## src/rtl/iterative_divider.sv

```systemverilog
// RV32M DIV/DIVU/REM/REMU unit: radix-2 restoring divide, 35-cycle latency (2 on fast path or forward hit).
// Accepts only while idle_o=1; requests while busy are ignored. Optional result store: DIV_RESULT_FORWARD_EN.
module iterative_divider #(
    parameter int XLEN = 32
) (
    input  logic            clk_i,
    input  logic            rst_n_i,
    input  logic            flush_i,
    input  logic            data_valid_i,
    input  logic [1:0]      operation_i,
    input  logic [XLEN-1:0] dividend_i,
    input  logic [XLEN-1:0] divisor_i,
    output logic            idle_o,
    output logic            data_valid_o,
    output logic [XLEN-1:0] result_o
);

    typedef enum logic [1:0] {
        IDLE     = 2'd0,
        PREPARE  = 2'd1,
        DIVIDE   = 2'd2,
        FINALIZE = 2'd3
    } state_t;

    localparam logic [XLEN-1:0] INT_MIN = {1'b1, {(XLEN-1){1'b0}}};

    state_t          r_state;
    logic            r_idle;
    logic            r_valid;
    logic [XLEN-1:0] r_result;
    logic [1:0]      r_op;
    logic [XLEN-1:0] r_a;
    logic [XLEN-1:0] r_b;
    logic [XLEN-1:0] r_quot;
    logic [XLEN-1:0] r_dvs;
    logic [XLEN-1:0] r_rem;
    logic            r_neg_q;
    logic            r_neg_r;
    logic [5:0]      r_cnt;

`ifdef DIV_RESULT_FORWARD_EN
    logic            r_fwd_vld;
    logic [XLEN-1:0] r_fwd_a;
    logic [XLEN-1:0] r_fwd_b;
    logic            r_fwd_sgn;
    logic [XLEN-1:0] r_fwd_q;
    logic [XLEN-1:0] r_fwd_r;
`endif

    logic            w_signed;
    logic            w_fast_hit;
    logic [XLEN-1:0] w_fast_q;
    logic [XLEN-1:0] w_fast_r;
    logic            w_op_signed;
    logic [XLEN-1:0] w_abs_a;
    logic [XLEN-1:0] w_abs_b;
    logic [XLEN:0]   w_shift;
    logic            w_qbit;
    logic [XLEN-1:0] w_diff;
    logic [XLEN-1:0] w_q_fin;
    logic [XLEN-1:0] w_r_fin;

    assign w_signed = ~operation_i[0];

    // Results that need no iteration are resolved here so FINALIZE sees them as unsigned, unnegated values.
    always_comb begin
        w_fast_hit = 1'b0;
        w_fast_q   = '0;
        w_fast_r   = '0;
        if (divisor_i == '0) begin
            w_fast_hit = 1'b1;
            w_fast_q   = '1;
            w_fast_r   = dividend_i;
        end else if (w_signed && (dividend_i == INT_MIN) && (divisor_i == '1)) begin
            w_fast_hit = 1'b1;
            w_fast_q   = INT_MIN;
            w_fast_r   = '0;
        end
`ifdef DIV_RESULT_FORWARD_EN
        if (r_fwd_vld && (r_fwd_a == dividend_i) && (r_fwd_b == divisor_i) && (r_fwd_sgn == w_signed)) begin
            w_fast_hit = 1'b1;
            w_fast_q   = r_fwd_q;
            w_fast_r   = r_fwd_r;
        end
`endif
    end

    assign w_op_signed = ~r_op[0];
    assign w_abs_a     = (w_op_signed && r_a[XLEN-1]) ? (~r_a + 1'b1) : r_a;
    assign w_abs_b     = (w_op_signed && r_b[XLEN-1]) ? (~r_b + 1'b1) : r_b;

    // Quotient bits shift into r_quot as dividend bits shift out of its top.
    assign w_shift = {r_rem, r_quot[XLEN-1]};
    assign w_qbit  = (w_shift >= {1'b0, r_dvs});
    assign w_diff  = w_shift[XLEN-1:0] - r_dvs;

    assign w_q_fin = r_neg_q ? (~r_quot + 1'b1) : r_quot;
    assign w_r_fin = r_neg_r ? (~r_rem + 1'b1) : r_rem;

    always_ff @(posedge clk_i or negedge rst_n_i) begin
        if (!rst_n_i) begin
            r_state  <= IDLE;
            r_idle   <= 1'b1;
            r_valid  <= 1'b0;
            r_result <= '0;
            r_op     <= '0;
            r_a      <= '0;
            r_b      <= '0;
            r_quot   <= '0;
            r_dvs    <= '0;
            r_rem    <= '0;
            r_neg_q  <= 1'b0;
            r_neg_r  <= 1'b0;
            r_cnt    <= '0;
`ifdef DIV_RESULT_FORWARD_EN
            r_fwd_vld <= 1'b0;
            r_fwd_a   <= '0;
            r_fwd_b   <= '0;
            r_fwd_sgn <= 1'b0;
            r_fwd_q   <= '0;
            r_fwd_r   <= '0;
`endif
        end else begin
            r_valid <= 1'b0;
            if (flush_i) begin
                r_state <= IDLE;
                r_idle  <= 1'b1;
            end else begin
                case (r_state)
                    IDLE: begin
                        if (data_valid_i) begin
                            r_op   <= operation_i;
                            r_a    <= dividend_i;
                            r_b    <= divisor_i;
                            r_idle <= 1'b0;
                            if (w_fast_hit) begin
                                r_quot  <= w_fast_q;
                                r_rem   <= w_fast_r;
                                r_neg_q <= 1'b0;
                                r_neg_r <= 1'b0;
                                r_state <= FINALIZE;
                            end else begin
                                r_state <= PREPARE;
                            end
                        end
                    end
                    PREPARE: begin
                        r_quot  <= w_abs_a;
                        r_dvs   <= w_abs_b;
                        r_rem   <= '0;
                        r_neg_q <= w_op_signed && (r_a[XLEN-1] ^ r_b[XLEN-1]);
                        r_neg_r <= w_op_signed && r_a[XLEN-1];
                        r_cnt   <= '0;
                        r_state <= DIVIDE;
                    end
                    DIVIDE: begin
                        r_rem  <= w_qbit ? w_diff : w_shift[XLEN-1:0];
                        r_quot <= {r_quot[XLEN-2:0], w_qbit};
                        r_cnt  <= r_cnt + 6'd1;
                        if (r_cnt == 6'd31) begin
                            r_state <= FINALIZE;
                        end
                    end
                    FINALIZE: begin
                        r_result <= r_op[1] ? w_r_fin : w_q_fin;
                        r_valid  <= 1'b1;
                        r_idle   <= 1'b1;
                        r_state  <= IDLE;
`ifdef DIV_RESULT_FORWARD_EN
                        r_fwd_vld <= 1'b1;
                        r_fwd_a   <= r_a;
                        r_fwd_b   <= r_b;
                        r_fwd_sgn <= w_op_signed;
                        r_fwd_q   <= w_q_fin;
                        r_fwd_r   <= w_r_fin;
`endif
                    end
                    default: begin
                        r_state <= IDLE;
                        r_idle  <= 1'b1;
                    end
                endcase
            end
        end
    end

    assign idle_o       = r_idle;
    assign data_valid_o = r_valid;
    assign result_o     = r_result;

endmodule

```

## config.mk

```make
export PLATFORM = asap7
export DESIGN_NAME = iterative_divider
export DESIGN_NICKNAME = d
export VERILOG_FILES = /design/src/rtl/iterative_divider.sv
export SDC_FILE = /design/constraint.sdc
export NUM_CORES = 1
export LEC_CHECK = 0
export BUFFER_PORTS_ARGS = -buffer_cell BUFx4_ASAP7_75t_R
export CORE_MARGIN = 1.2
export CORE_UTILIZATION = 55
export CORNER = BC
export DETAILED_ROUTE_END_ITERATION = 8
export PLACE_DENSITY = 0.83
export SLEW_MARGIN = 25
export SYNTH_ARGS = -nofsm -noshare
export SYNTH_HDL_FRONTEND = slang
export SYNTH_SLANG_ARGS = --single-unit
```

## constraint.sdc

```tcl
# times in ps, capacitances in fF
create_clock -name clk_i -period 380 [get_ports clk_i]
set_input_delay 38 -clock clk_i [delete_from_list [all_inputs] [get_ports clk_i]]
set_output_delay 38 -clock clk_i [all_outputs]
set_load 0.5 [all_outputs]
```

==> metrics list, run 1 <==
- Per report_power, the sequential group accounts for 26.8% of the total.
* Overflow left after global routing: 0
* Part of the total power dissipated in combinational logic: 59.4%
- Fraction of synthesized cell area taken by the top area cell type: 33.3%
- In this run the register-to-register setup slack is 20 ps.
* Layout Nets: 2,249
- Num CTS Buffers: 26
- The worst pin sits at a relative slew slack of 22.4%.
- Register area share after synthesis: 33.3%
- In the synthesized netlist, the number of instances is 1,732.
* Via count: 18,900
- The worst hold path begins at dividend_i[2].
* DIE HEIGHT: 23.0 µm
- Area of the core: 417 µm²
- Along the worst path, the maximum fanout reaches 7.
* Min-delay worst type: primary input to flip-flop
- The critical path goes through INVx1, FAx1, INVx1, AO221x1, AND4x1, OR2x2, AOI221x1, OA211x2, XNOR2x2, OA21x2, XNOR2x2, OA21x2.
* Worst R2R Path Depth: 12
* Std-Cell Rows: 75
- Of the available clock period, the critical path in the final layout requires 94.6%.
* Commonest cells in the netlist: AO21x1_ASAP7_75t_R, DFFASRHQNx1_ASAP7_75t_R, XNOR2x2_ASAP7_75t_R, NOR2x1_ASAP7_75t_R, INVx1_ASAP7_75t_R
- Post-CTS repair timing setup buffer count: 0
- For this block, the routed nets add up to 6160 µm of wire.
- By area, the combinational part of the netlist is dominated by compound AO/OA/AOI/OAI gates.
* Global-route wire length before repair: 9060 µm
- No sink is reached through more buffers than the 3 on the longest clock path.
- Power density over cell area: 21,000 nW/µm²
- At the pin with the least slew margin, the transition time is 248 ps.
* Core Util, Final: 65.9%
* Routability cong.: 0.615
* Biggest area consumer among synthesized cells: DFFASRHQNx1_ASAP7_75t_R
- XOR/XNOR Fraction of Synth Area: 12.7%
- The floorplan step defined a die boundary enclosing 531 µm².
- For this design the top-level I/O count stands at 104.
- Top area cells in the synthesized netlist: DFFASRHQNx1_ASAP7_75t_R, XNOR2x2_ASAP7_75t_R, AO21x1_ASAP7_75t_R
- Final setup slack of the worst path: 20.4 ps
- Pin count of the biggest net entering global routing: 72
- Post-synthesis share of cell area spent on full adders, half adders and majority gates: 0.815%
* Sw Share: 38.9%
- Global routing consumed, over all layers together, 13.2% of the routing resources.
- End of the worst hold path: r_a[2]
- Maximum clock frequency: 2780 MHz
* Clock Power Share: 13.8%
- Clk Tree Root Cell: BUFx4_ASAP7_75t_R
- The internal power of the cells totals 3530 µW.
* WHS Path Cells: 4
- On the critical path the largest part of the delay comes from compound AO/OA/AOI/OAI gates.
- The detail route stage leaves a number of antenna-violating nets equal to 0.
* Average via count per standard cell: 8.07
* Endpoints failing hold: 0
- For this run, the number of Yosys warnings is 1.
- From synthesis to final layout, the design area changed by 17.2%.
* Max-cap violation count: 0
* Simple-gate area share of the yosys netlist: 20.7%
- The routed design uses 3190 µm of M3 wire.
- Clock latency on the worst-skew pair: 81 ps
- Run status: completed
* Final critical-path required period: 360 ps
* Leakage power of the design: 0.159 µW
* Net Switching: 2250 µW
* Worst path buffer plus inverter count: 2
- After routing, the total negative slack on setup checks comes to 0 ps.
* Quantity of I/O buffers inserted on ports: 103
* Clock tree from TritonCTS: done
- Initial Util: 56.2%
- Number of global-route vias before repair: 16,500
* Number of setup violations in the final report: 0
* Dominant register cell in the synthesized netlist: DFFASRHQNx1_ASAP7_75t_R
* Setup repair after global routing missed its margin: no
* Clk slew on worst S/H paths: 13 ps
* Most instantiated library cell after synthesis: AO21x1_ASAP7_75t_R
- Seq cells post-synth: 206
- Synthesized area per cell: 0.135 µm²
* Count of clock tree sinks: 206
- HPWL Detailed: 4380 µm
- In the synthesized netlist the async set-or-reset flop fraction comes to 100%.
- Compound-gate portion of the synthesized area: 26.7%
- Slew Limit Fails: 0
- Measured along the x axis, the die boundary spans 23.0 µm.
* M4 routed wirelength: 887 µm
- The startpoint identified for the worst register-to-register timing path is r_rem[0].
- Startpoint type of the worst setup path: flip-flop
- The detailed router put a total of 1840 µm of wire on M2.
- The largest single stage delay on the critical path is 60 ps.
- The post-route netlist has 39.6% of its cells at a drive strength greater than 1.
- After detailed routing, the number of remaining DRC violations is 0.
- After detailed routing, the average wire length per cell comes to 2.63 µm.
- The slowest stage of the critical path is the DFFASRHQNx1_ASAP7_75t_R cell.
- The worst register-to-register path ends at r_rem[22].
- Data on the critical path is required at its endpoint by 442 ps.
- Number of H-tree branching levels: 1
* Arrival @ worst endpoint: 421 ps
- Hold slack final: 3.60 ps
* Max rail drop VDD: 6920 µV
* N_diodes: 0
- STA classifies the critical path endpoint as a flip-flop.
* Uppermost routed layer: M5
* Post-Synthesis Cell Area: 234 µm²
* Worst clock skew on the final layout: 9.14 ps
* Drt first-iter violations: 538
- Setup WS pre-CTS: 31.1 ps
- The setup path with the least slack is of type flip-flop to flip-flop.
* Count of unique library cells instantiated by Yosys: 47
- The first detailed-routing pass took 4 iterations.
-- what timing repair did --
action	in CTS	in global routing
endpoints found under the hold margin	162	43
hold buffers	142	37
gates resized for setup	0	0
-- state kept, by name, summed over array words and instances, names as in the netlist --
register	flops
r_neg_q	1
r_dvs	32
r_b	32
r_op	2
r_state	2
r_neg_r	1
r_quot	32
idle_o	1
result_o	32
data_valid_o	1
r_a	32
r_rem	32
r_cnt	6
-- layout make-up --
| cell class | instances | area, µm² |
|---|---|---|
| flip-flops and latches | 206 | 78.1 |
| tie cells | 206 | 9.01 |
| well taps | 150 | 4.37 |
| inverters | 117 | 5.12 |
| fillers | 1946 | 142 |
| clock buffers | 41 | 6.77 |
| clock inverters | 5 | 0.671 |
| repair buffers | 323 | 27.6 |
| multi-input cells | 1298 | 143 |
-- cell usage in the layout (no fill, tap or decap), types with 3 or more instances in the layout --
master	synthesis	layout
OA21x2_ASAP7_75t_R	84	84
BUFx4_ASAP7_75t_R	1	106
DFFASRHQNx1_ASAP7_75t_R	206	206
AND2x2_ASAP7_75t_R	71	70
INVx1_ASAP7_75t_R	117	117
AND3x2_ASAP7_75t_R	4	5
AO31x2_ASAP7_75t_R	8	8
AND3x1_ASAP7_75t_R	92	91
AND5x1_ASAP7_75t_R	11	11
OAI21x1_ASAP7_75t_R	26	26
OR5x1_ASAP7_75t_R	6	6
AO21x2_ASAP7_75t_R	4	4
AO22x1_ASAP7_75t_R	7	7
AO21x1_ASAP7_75t_R	250	250
BUFx2_ASAP7_75t_R	101	182
XOR2x2_ASAP7_75t_R	43	43
OA22x2_ASAP7_75t_R	13	13
OR2x2_ASAP7_75t_R	32	32
OR3x1_ASAP7_75t_R	42	42
AOI21x1_ASAP7_75t_R	57	57
OR4x1_ASAP7_75t_R	16	16
OA31x2_ASAP7_75t_R	3	3
TIEHIx1_ASAP7_75t_R	1	206
BUFx3_ASAP7_75t_R	6	36
AND5x2_ASAP7_75t_R	5	5
NOR2x1_ASAP7_75t_R	133	133
AO32x1_ASAP7_75t_R	6	6
AO221x1_ASAP7_75t_R	23	23
OA211x2_ASAP7_75t_R	71	71
AOI211x1_ASAP7_75t_R	16	16
XNOR2x2_ASAP7_75t_R	140	140
BUFx6f_ASAP7_75t_R	2	4
NAND2x1_ASAP7_75t_R	64	64
BUFx8_ASAP7_75t_R	0	33
AND4x1_ASAP7_75t_R	38	38
NAND3x1_ASAP7_75t_R	4	4
MAJx2_ASAP7_75t_R	13	13
-- worst register-to-register path: cells and delay by family, from the launching register on --
| family | cells | stage delay (ps) |
|---|---|---|
| AOI/OAI and AO/OA | 5 | 111 |
| DFF | 1 | 60 |
| and+or+nand+nor | 2 | 54 |
| buffers and inverters | 2 | 48 |
| xor gates and xnor gates | 2 | 41 |
| adders and majority gates | 1 | 28 |
-- worst max-delay path by stage --
stage | endpoint | start | slack (ps) | depth (start not counted)
floorplan | r_rem[22] | r_rem[0] | 59 | 13
global placement | r_rem[22] | r_rem[0] | 37 | 12
detailed placement | r_rem[22] | r_rem[0] | 31 | 12
CTS | r_rem[22] | r_rem[0] | 23 | 12
global route | r_rem[22] | r_rem[0] | 12 | 12
finish | r_rem[22] | r_rem[0] | 20 | 12
-- stage by stage --
stage	power (µW)	instances	cell area, µm²
finish	5770	2346	274
global route	5930	2346	274
CTS	5720	2308	271
detailed placement	4900	2120	254
global placement	4850	2120	254
floorplan	4440	1937	243
-- cells by family after synthesis --
kind of cell,count (synthesis)
AO/OA/AOI/OAI,577
AND/OR/NAND/NOR,522
buffers and inverters,227
flip-flops,206
XOR/XNOR,185
adder cells (fa/ha/maj),14
other,1
-- power by group through the flow --
stage,clock (µW),combinational [µW],sequential [µW]
6_report,796,3430,1550
5_1_grt,824,3540,1570
4_1_cts,793,3380,1540
3_5_place_dp,0,3340,1560
3_3_place_gp,0,3300,1550
2_1_floorplan,0,3010,1430
-- layer usage --
layer	GRT usage (%)	vias up
M7	0	-
M6	0	0
M5	3.13	0
M4	3.12	193
M3	28.4	1736
M2	29.4	10200
M1	-	6770
Note: power is estimated with default switching activity, not from simulation.
==> inputs of run 2 (changes only) <==
- RECOVER_POWER: not set -> 25
==> run 2 against run 1 <==
  * Critical path type unchanged
  * Highest routed layer unchanged
  * Worst setup slack worse by 0.11 ps
  * Critical endpoint unchanged
  * Wire length increased by 0.16%
  * Via count increased by 0.67%
  * Sequential cell count unchanged
  * Sequential share of layout area hardly changed
  * Critical path depth is the same
  * Clock-buffer cell count stayed put
  * Sequential power about the same
  * Combinational power barely moved
  * Die area unchanged
  * First-iteration DRC count increased by 5.4%
  * Design area shrank 0.13%
==> metrics list, run 2 (synthesis results as in run 1) <==
- The multi-input logic area was 143 µm² (unchanged).
- The clock sink total came to 206 (unchanged).
- DIE HEIGHT: 23.0 µm (unchanged)
* Setup repair after global routing missed its margin: no
- Transition at the pin with the smallest max-transition slack: 229 ps (-18.8 ps)
- Quantity of I/O buffers inserted on ports: 103 (unchanged)
- Filler Cell Count: 1,952 (+0.31%)
- STA classifies the critical path startpoint as a flip-flop.
- The number of gates resized after cts is 0 (unchanged).
- The static leakage is 0.159 µW (-0.27%).
- Die area: 531 µm² (unchanged)
- The net count reported at finish was 2,249 (unchanged).
* Routed wirelength normalized by instance count: 2.63 µm (+0.16%)
- The max-capacitance violation count came to 0 (unchanged).
- The final setup violation count came to 0 (unchanged).
- The source-to-sink clock delay at the later pin of the worst-skew pair came to 82 ps (about the same).
- Routability cong.: 0.615 (unchanged)
- The initial detailed-routing violation count came to 567 (+5.4%).
- Clock tree buffer depth: 3 (unchanged)
- The number of diodes was 0 (unchanged).
- Clk Tree Root Cell: BUFx4_ASAP7_75t_R
* Slew Limit Fails: 0 (unchanged)
- Max FO, Critical Path: 7 (unchanged)
- The time the worst path needs with I/O delays and setup came to 360 ps (+0.111 ps).
- The proportion of total power due to net switching is 38.9% (about the same).
* Number of H-tree branching levels: 1 (unchanged)
* Aggregate global-route resource usage: 13.2% (unchanged)
- Die span in x: 23.0 µm (unchanged)
* Global-route wire length before repair: 9060 µm (unchanged)
- The library cell used most frequently in the layout, excluding fill and tap cells, is AO21x1_ASAP7_75t_R.
- The proportion of layout cells with a drive suffix above 1 is 39.6% (unchanged).
- Setup_tns: 0 ps (unchanged)
- The power spent charging and discharging nets is 2240 µW (about the same).
* Worst clock skew on the final layout: 8.99 ps (-0.145 ps)
* Cts-stage hold buffer count: 142 (unchanged)
- Max rail drop VDD: 6940 µV (+0.32%)
* Std-Cell Rows: 75 (unchanged)
- The initial standard-cell utilization of the core was 56.2% (unchanged).
- Sum of M3 wire segment lengths after detailed routing: 3200 µm (+0.28%)
- The worst setup path is captured at a flip-flop.
* Maximum clock frequency: 2780 MHz (about the same)
- The number of global-route vias before repair came to 16,500 (unchanged).
- The clock edge transition at the registers on the reported setup and hold paths was 13 ps (about the same).
- The detailed-routing wirelength on M2 was 1870 µm (+1.9%).
- TritonCTS built the clock tree.
* Overflow left after global routing: 0 (unchanged)
- Via count: 19,100 (+0.67%)
- Power density over cell area: 21,100 nW/µm² (about the same)
- From synthesis to final layout, the design area changed by 17.0%.
- CP required: 442 ps (about the same)
* Sequential Power Share: 26.8% (about the same)
- The worst hold path belongs to the class primary input to flip-flop.
- The count of boundary I/O pins was 104 (unchanged).
- Part of the total power dissipated in combinational logic: 59.4% (about the same)
* Run status: completed
- Commonest non-fill, non-tap cells in the layout: AO21x1_ASAP7_75t_R, DFFASRHQNx1_ASAP7_75t_R, TIEHIx1_ASAP7_75t_R
* Endpoints failing hold: 0 (unchanged)
- Area taken by flip-flops and latches: 78.1 µm² (unchanged)
* Num CTS Buffers: 26 (unchanged)
- The post-detailed-route DRC marker count came to 0 (unchanged).
* Post-CTS repair timing setup buffer count: 0 (unchanged)
- The total core area came to 417 µm² (unchanged).
* Internal cell power: 3530 µW (about the same)
- The tightest slew margin relative to the limit was 28.3% (+5.9 points).
* Category of the critical setup timing path: flip-flop to flip-flop
* Hold slack final: 3.79 ps (+0.185 ps)
* Drt pass-1 iters: 4 (unchanged)
- The worst endpoint data arrival time is 422 ps (about the same).
* Core Util, Final: 65.8% (-0.084 points)
- The detailed-placement wirelength estimate was 4380 µm (unchanged).
* M4 routed wirelength: 852 µm (-3.9%)
* Clock Power Share: 13.8% (about the same)
- The detailed-route wire length is 6170 µm (+0.16%).
* Average via count per standard cell: 8.13 (+0.67%)
* Pin count of the biggest net entering global routing: 72 (unchanged)
- The final clock period utilization by the worst path was 94.7% (about the same).
- The number of antenna-violating nets in the routed design was 0 (unchanged).
- Uppermost routed layer: M5
## run 2: changes by cell type in the layout (fill, tap and decap cells not counted)
cell                 delta
BUFx16f_ASAP7_75t_R     -1
BUFx2_ASAP7_75t_R       +7
BUFx4_ASAP7_75t_R       -1
BUFx3_ASAP7_75t_R       -5
## run 2: per-layer routing
metal | vias up | track usage (%)
M4 | 208 | 3.12
M2 | 10400 | 29.4
M5 | 0 | 3.13
M3 | 1696 | 28.4
M6 | 0 | 0
M1 | 6770 | -
M7 | - | 0
## run 2: area by class of cell
cell class              instances  area share, %
repair buffers                323           9.95
multi-input cells            1298           52.1
clock inverters                 5          0.245
flip-flops and latches        206           28.5
well taps                     150           1.60
tie cells                     206           3.29
inverters                     117           1.87
clock buffers                  41           2.47
## run 2: worst max-delay path: stages (launching register included)
cell                     delay, ps
DFFASRHQNx1_ASAP7_75t_R         60
INVx1_ASAP7_75t_R               32
FAx1_ASAP7_75t_R                28
INVx1_ASAP7_75t_R               15
AO221x1_ASAP7_75t_R             28
AND4x1_ASAP7_75t_R              31
OR2x2_ASAP7_75t_R               22
AOI221x1_ASAP7_75t_R            19
OA211x2_ASAP7_75t_R             32
XNOR2x2_ASAP7_75t_R             21
OA21x2_ASAP7_75t_R              16
XNOR2x2_ASAP7_75t_R             21
OA21x2_ASAP7_75t_R              16
## run 2: per-stage QoR
| step | worst slack (ps) | power (µW) | area, µm² | cells |
|---|---|---|---|---|
| detailed placement | 31.1 | 4900 | 254 | 2120 |
| CTS | 23.3 | 5720 | 271 | 2308 |
| finish | 20.3 | 5770 | 274 | 2346 |
| floorplan | 58.8 | 4440 | 243 | 1937 |
| global placement | 37.2 | 4850 | 254 | 2120 |
| global route | 12.2 | 5920 | 274 | 2346 |
## run 2: path summary, 6_finish.rpt
path | startpoint | end | slack, ps | cells after the start
min in group asynchronous | rst_n_i | r_a[29] | 13 | 5
setup / recovery | r_rem[0] | r_rem[22] | 20 | 12
hold reg to reg | result_o[8] | result_o[8] | 40 | 1
max in group asynchronous | rst_n_i | r_quot[8] | 187 | 7
setup reg to reg | r_rem[0] | r_rem[22] | 20 | 12
hold / removal | dividend_i[2] | r_a[2] | 4 | 4
## run 2: power groups by stage
| stage | Combinational (µW) | Clock (µW) | Sequential, µW |
|---|---|---|---|
| after global placement | 3300 | 0 | 1550 |
| after CTS | 3380 | 793 | 1540 |
| after global routing | 3530 | 824 | 1570 |
| after floorplan | 3010 | 0 | 1430 |
| final | 3430 | 795 | 1550 |
| after detailed placement | 3340 | 0 | 1560 |
==> inputs of run 3 (changes only) <==
- CTS_BUF_LIST: not set -> BUFx2_ASAP7_75t_R BUFx4_ASAP7_75t_R BUFx8_ASAP7_75t_R
==> run 3 against run 2 <==
  * Sequential share of layout area increased by 0.065 points
  * Largest cell class unchanged
  * Sequential cell count unchanged
  * Critical endpoint unchanged
  * Critical path depth unchanged
  * Via count decreased by 0.90%
  * Die area unchanged
  * Combinational power about the same
  * Worst setup slack improved by 0.29 ps
  * Utilization decreased by 0.15 points
  * Maximum frequency about the same
  * Clock power decreased by 4.2%
  * Sequential power about the same
  * Clock skew decreased by 0.51 ps
  * Largest power group unchanged
==> metrics list, run 3 (synthesis results as in run 1) <==
- The number of global-route vias before repair is 16,500 (+0.036%).
- STA classifies the critical path startpoint as a flip-flop.
- Global-route wire length before repair: 9020 µm (-0.40%)
- Most common cell after layout, fill and taps aside: AO21x1_ASAP7_75t_R
* Ratio of final minimum period to clock period: 94.6% (about the same)
- The worst setup path is captured at a flip-flop.
- Final critical-path required period: 359 ps (-0.291 ps)
* Setup_tns: 0 ps (unchanged)
* Average via count per standard cell: 8.07 (-0.73%)
- The net count reported at finish came to 2,245 (-0.18%).
* Cts-stage hold buffer count: 141 (-0.70%)
- Drt pass-1 iters: 5 (+1)
- Worst clock skew on the final layout: 8.48 ps (-0.506 ps)
- The detailed-routing wirelength on M2 is 1870 µm (unchanged).
- Top-Level Pins: 104 (unchanged)
- Uppermost routed layer: M5
* Routed wirelength normalized by instance count: 2.61 µm (-0.85%)
- The chip width came to 23.0 µm (unchanged).
- The worst setup path is of the flip-flop to flip-flop kind.
- Share of cells above drive strength 1: 39.5% (-0.11 points)
- The tightest slew margin relative to the limit came to 19.3% (-9.0 points).
* Aggregate global-route resource usage: 13.1% (-0.059 points)
* Max FO, Critical Path: 7 (unchanged)
- The die area was 531 µm² (unchanged).
- The final-report hold violation count is 0 (unchanged).
* Setup repair after global routing missed its margin: no
* M4 routed wirelength: 853 µm (+0.12%)
- Setup WS pre-CTS: 31.1 ps (unchanged)
* Area of the core: 417 µm² (unchanged)
* Max-cap violation count: 0 (unchanged)
* Launching point of the worst reg2reg path: r_rem[0]
- The number of gates resized after cts came to 0 (unchanged).
* Number of H-tree branching levels: 1 (unchanged)
* Run status: completed
- The clock edge transition at the registers on the reported setup and hold paths came to 13 ps (about the same).
* Clk Tree Root Cell: BUFx4_ASAP7_75t_R
* Overflow left after global routing: 0 (unchanged)
* DIE HEIGHT: 23.0 µm (unchanged)
- The detailed-routed wire length on M3 is 3200 µm (about the same).
- The initial standard-cell utilization of the core came to 56.2% (unchanged).
* Commonest non-fill, non-tap cells in the layout: AO21x1_ASAP7_75t_R, DFFASRHQNx1_ASAP7_75t_R, TIEHIx1_ASAP7_75t_R
- The count of port buffers added during placement came to 103 (unchanged).
- Pin count of the biggest net entering global routing: 72 (unchanged)
* Power density over cell area: 21,000 nW/µm² (-0.42%)
- The worst hold path belongs to the class primary input to flip-flop.
- Area growth from synthesis to final layout: 16.7%
- The minimum hold slack came to 4.43 ps (+0.637 ps).
- The critical path required time is 442 ps (about the same).
- Maximum clock frequency: 2780 MHz (about the same)
- The detailed-placement wirelength estimate is 4380 µm (unchanged).
- The worst register-to-register path ends at r_rem[22].
* Routability cong.: 0.615 (unchanged)
- Std-Cell Rows: 75 (unchanged)
* Sum of routed wire length over all layers: 6110 µm (-1.0%)
- Clock latency on the worst-skew pair: 81 ps (about the same)
- The number of antenna-violating nets in the routed design is 0 (unchanged).
* Drt first-iter violations: 623 (+9.9%)
* Clock tree buffer depth: 3 (unchanged)
- DR DRC count: 0 (unchanged)
* Slew Limit Fails: 0 (unchanged)
- The worst setup slack after layout was 20.6 ps (+0.291 ps).
- The count of buffers added by post-CTS timing repair for setup was 0 (unchanged).
* HP Start: divisor_i[19]
- The number of cells on the worst reg-to-reg path was 12 (unchanged).
- Transition at the pin with the smallest max-transition slack: 258 ps (+28.7 ps)
* Leakage power of the design: 0.158 µW (-0.34%)
- The number of diodes came to 0 (unchanged).
* WHS Path Cells: 4 (unchanged)
- Arrival @ worst endpoint: 421 ps (about the same)
* Number of setup violations in the final report: 0 (unchanged)
* Slack of the worst reg-to-reg path: 21 ps (about the same)
* Count of clock tree sinks: 206 (unchanged)
- TritonCTS built the clock tree.
* End of the worst hold path: r_b[19]
- Max rail drop VDD: 6930 µV (-0.15%)
- The via count of the routed design was 18,900 (-0.90%).
- Num CTS Buffers: 26 (unchanged)
[run 3: per-layer routing]
metal	global-route usage, %	up-vias
M1	-	6761
M2	29.3	10300
M3	28.6	1694
M4	3.14	190
M5	2.73	0
M6	0	0
M7	0	-
[run 3: report_power, final]
| part | internal, µW | switching (µW) | total (µW) |
|---|---|---|---|
| registers | 1120 | 430 | 1550 |
| clock network | 431 | 330 | 762 |
| logic | 1940 | 1480 | 3420 |
[run 3: through the flow]
stage          power (µW)  area [µm²]  instances  utilization (%)
3_3_place_gp         4850         254       2120             60.9
4_1_cts              5680         271       2307             65.0
5_1_grt              5890         273       2342             65.6
6_report             5730         273       2342             65.6
3_5_place_dp         4900         254       2120             60.9
2_1_floorplan        4440         243       1937                -
[run 3: worst max path at each step]
stage               startpoint  slack [ps]  depth (start not counted)        end
detailed placement    r_rem[0]          31                         12  r_rem[22]
CTS                   r_rem[0]          23                         12  r_rem[22]
finish                r_rem[0]          21                         12  r_rem[22]
floorplan             r_rem[0]          59                         13  r_rem[22]
global placement      r_rem[0]          37                         12  r_rem[22]
global route          r_rem[0]          11                         12  r_rem[22]
[run 3: layout make-up]
type / count / area, µm²
Fill cell: 1955 / 143
Multi-Input combinational cell: 1298 / 143
Sequential cell: 206 / 78.1
Timing Repair Buffer: 319 / 27.0
Tie cell: 206 / 9.01
Clock buffer: 39 / 6.30
Inverter: 117 / 5.12
Tap cell: 150 / 4.37
Clock inverter: 7 / 0.787
[run 3: worst max-delay path: stages (launching register included)]
cell and delay [ps]:
DFFASRHQNx1_ASAP7_75t_R 60, INVx1_ASAP7_75t_R 32, FAx1_ASAP7_75t_R 28, INVx1_ASAP7_75t_R 15
AO221x1_ASAP7_75t_R 28, AND4x1_ASAP7_75t_R 31, OR2x2_ASAP7_75t_R 22, AOI221x1_ASAP7_75t_R 19
OA211x2_ASAP7_75t_R 32, XNOR2x2_ASAP7_75t_R 21, OA21x2_ASAP7_75t_R 16, XNOR2x2_ASAP7_75t_R 20
OA21x2_ASAP7_75t_R 15
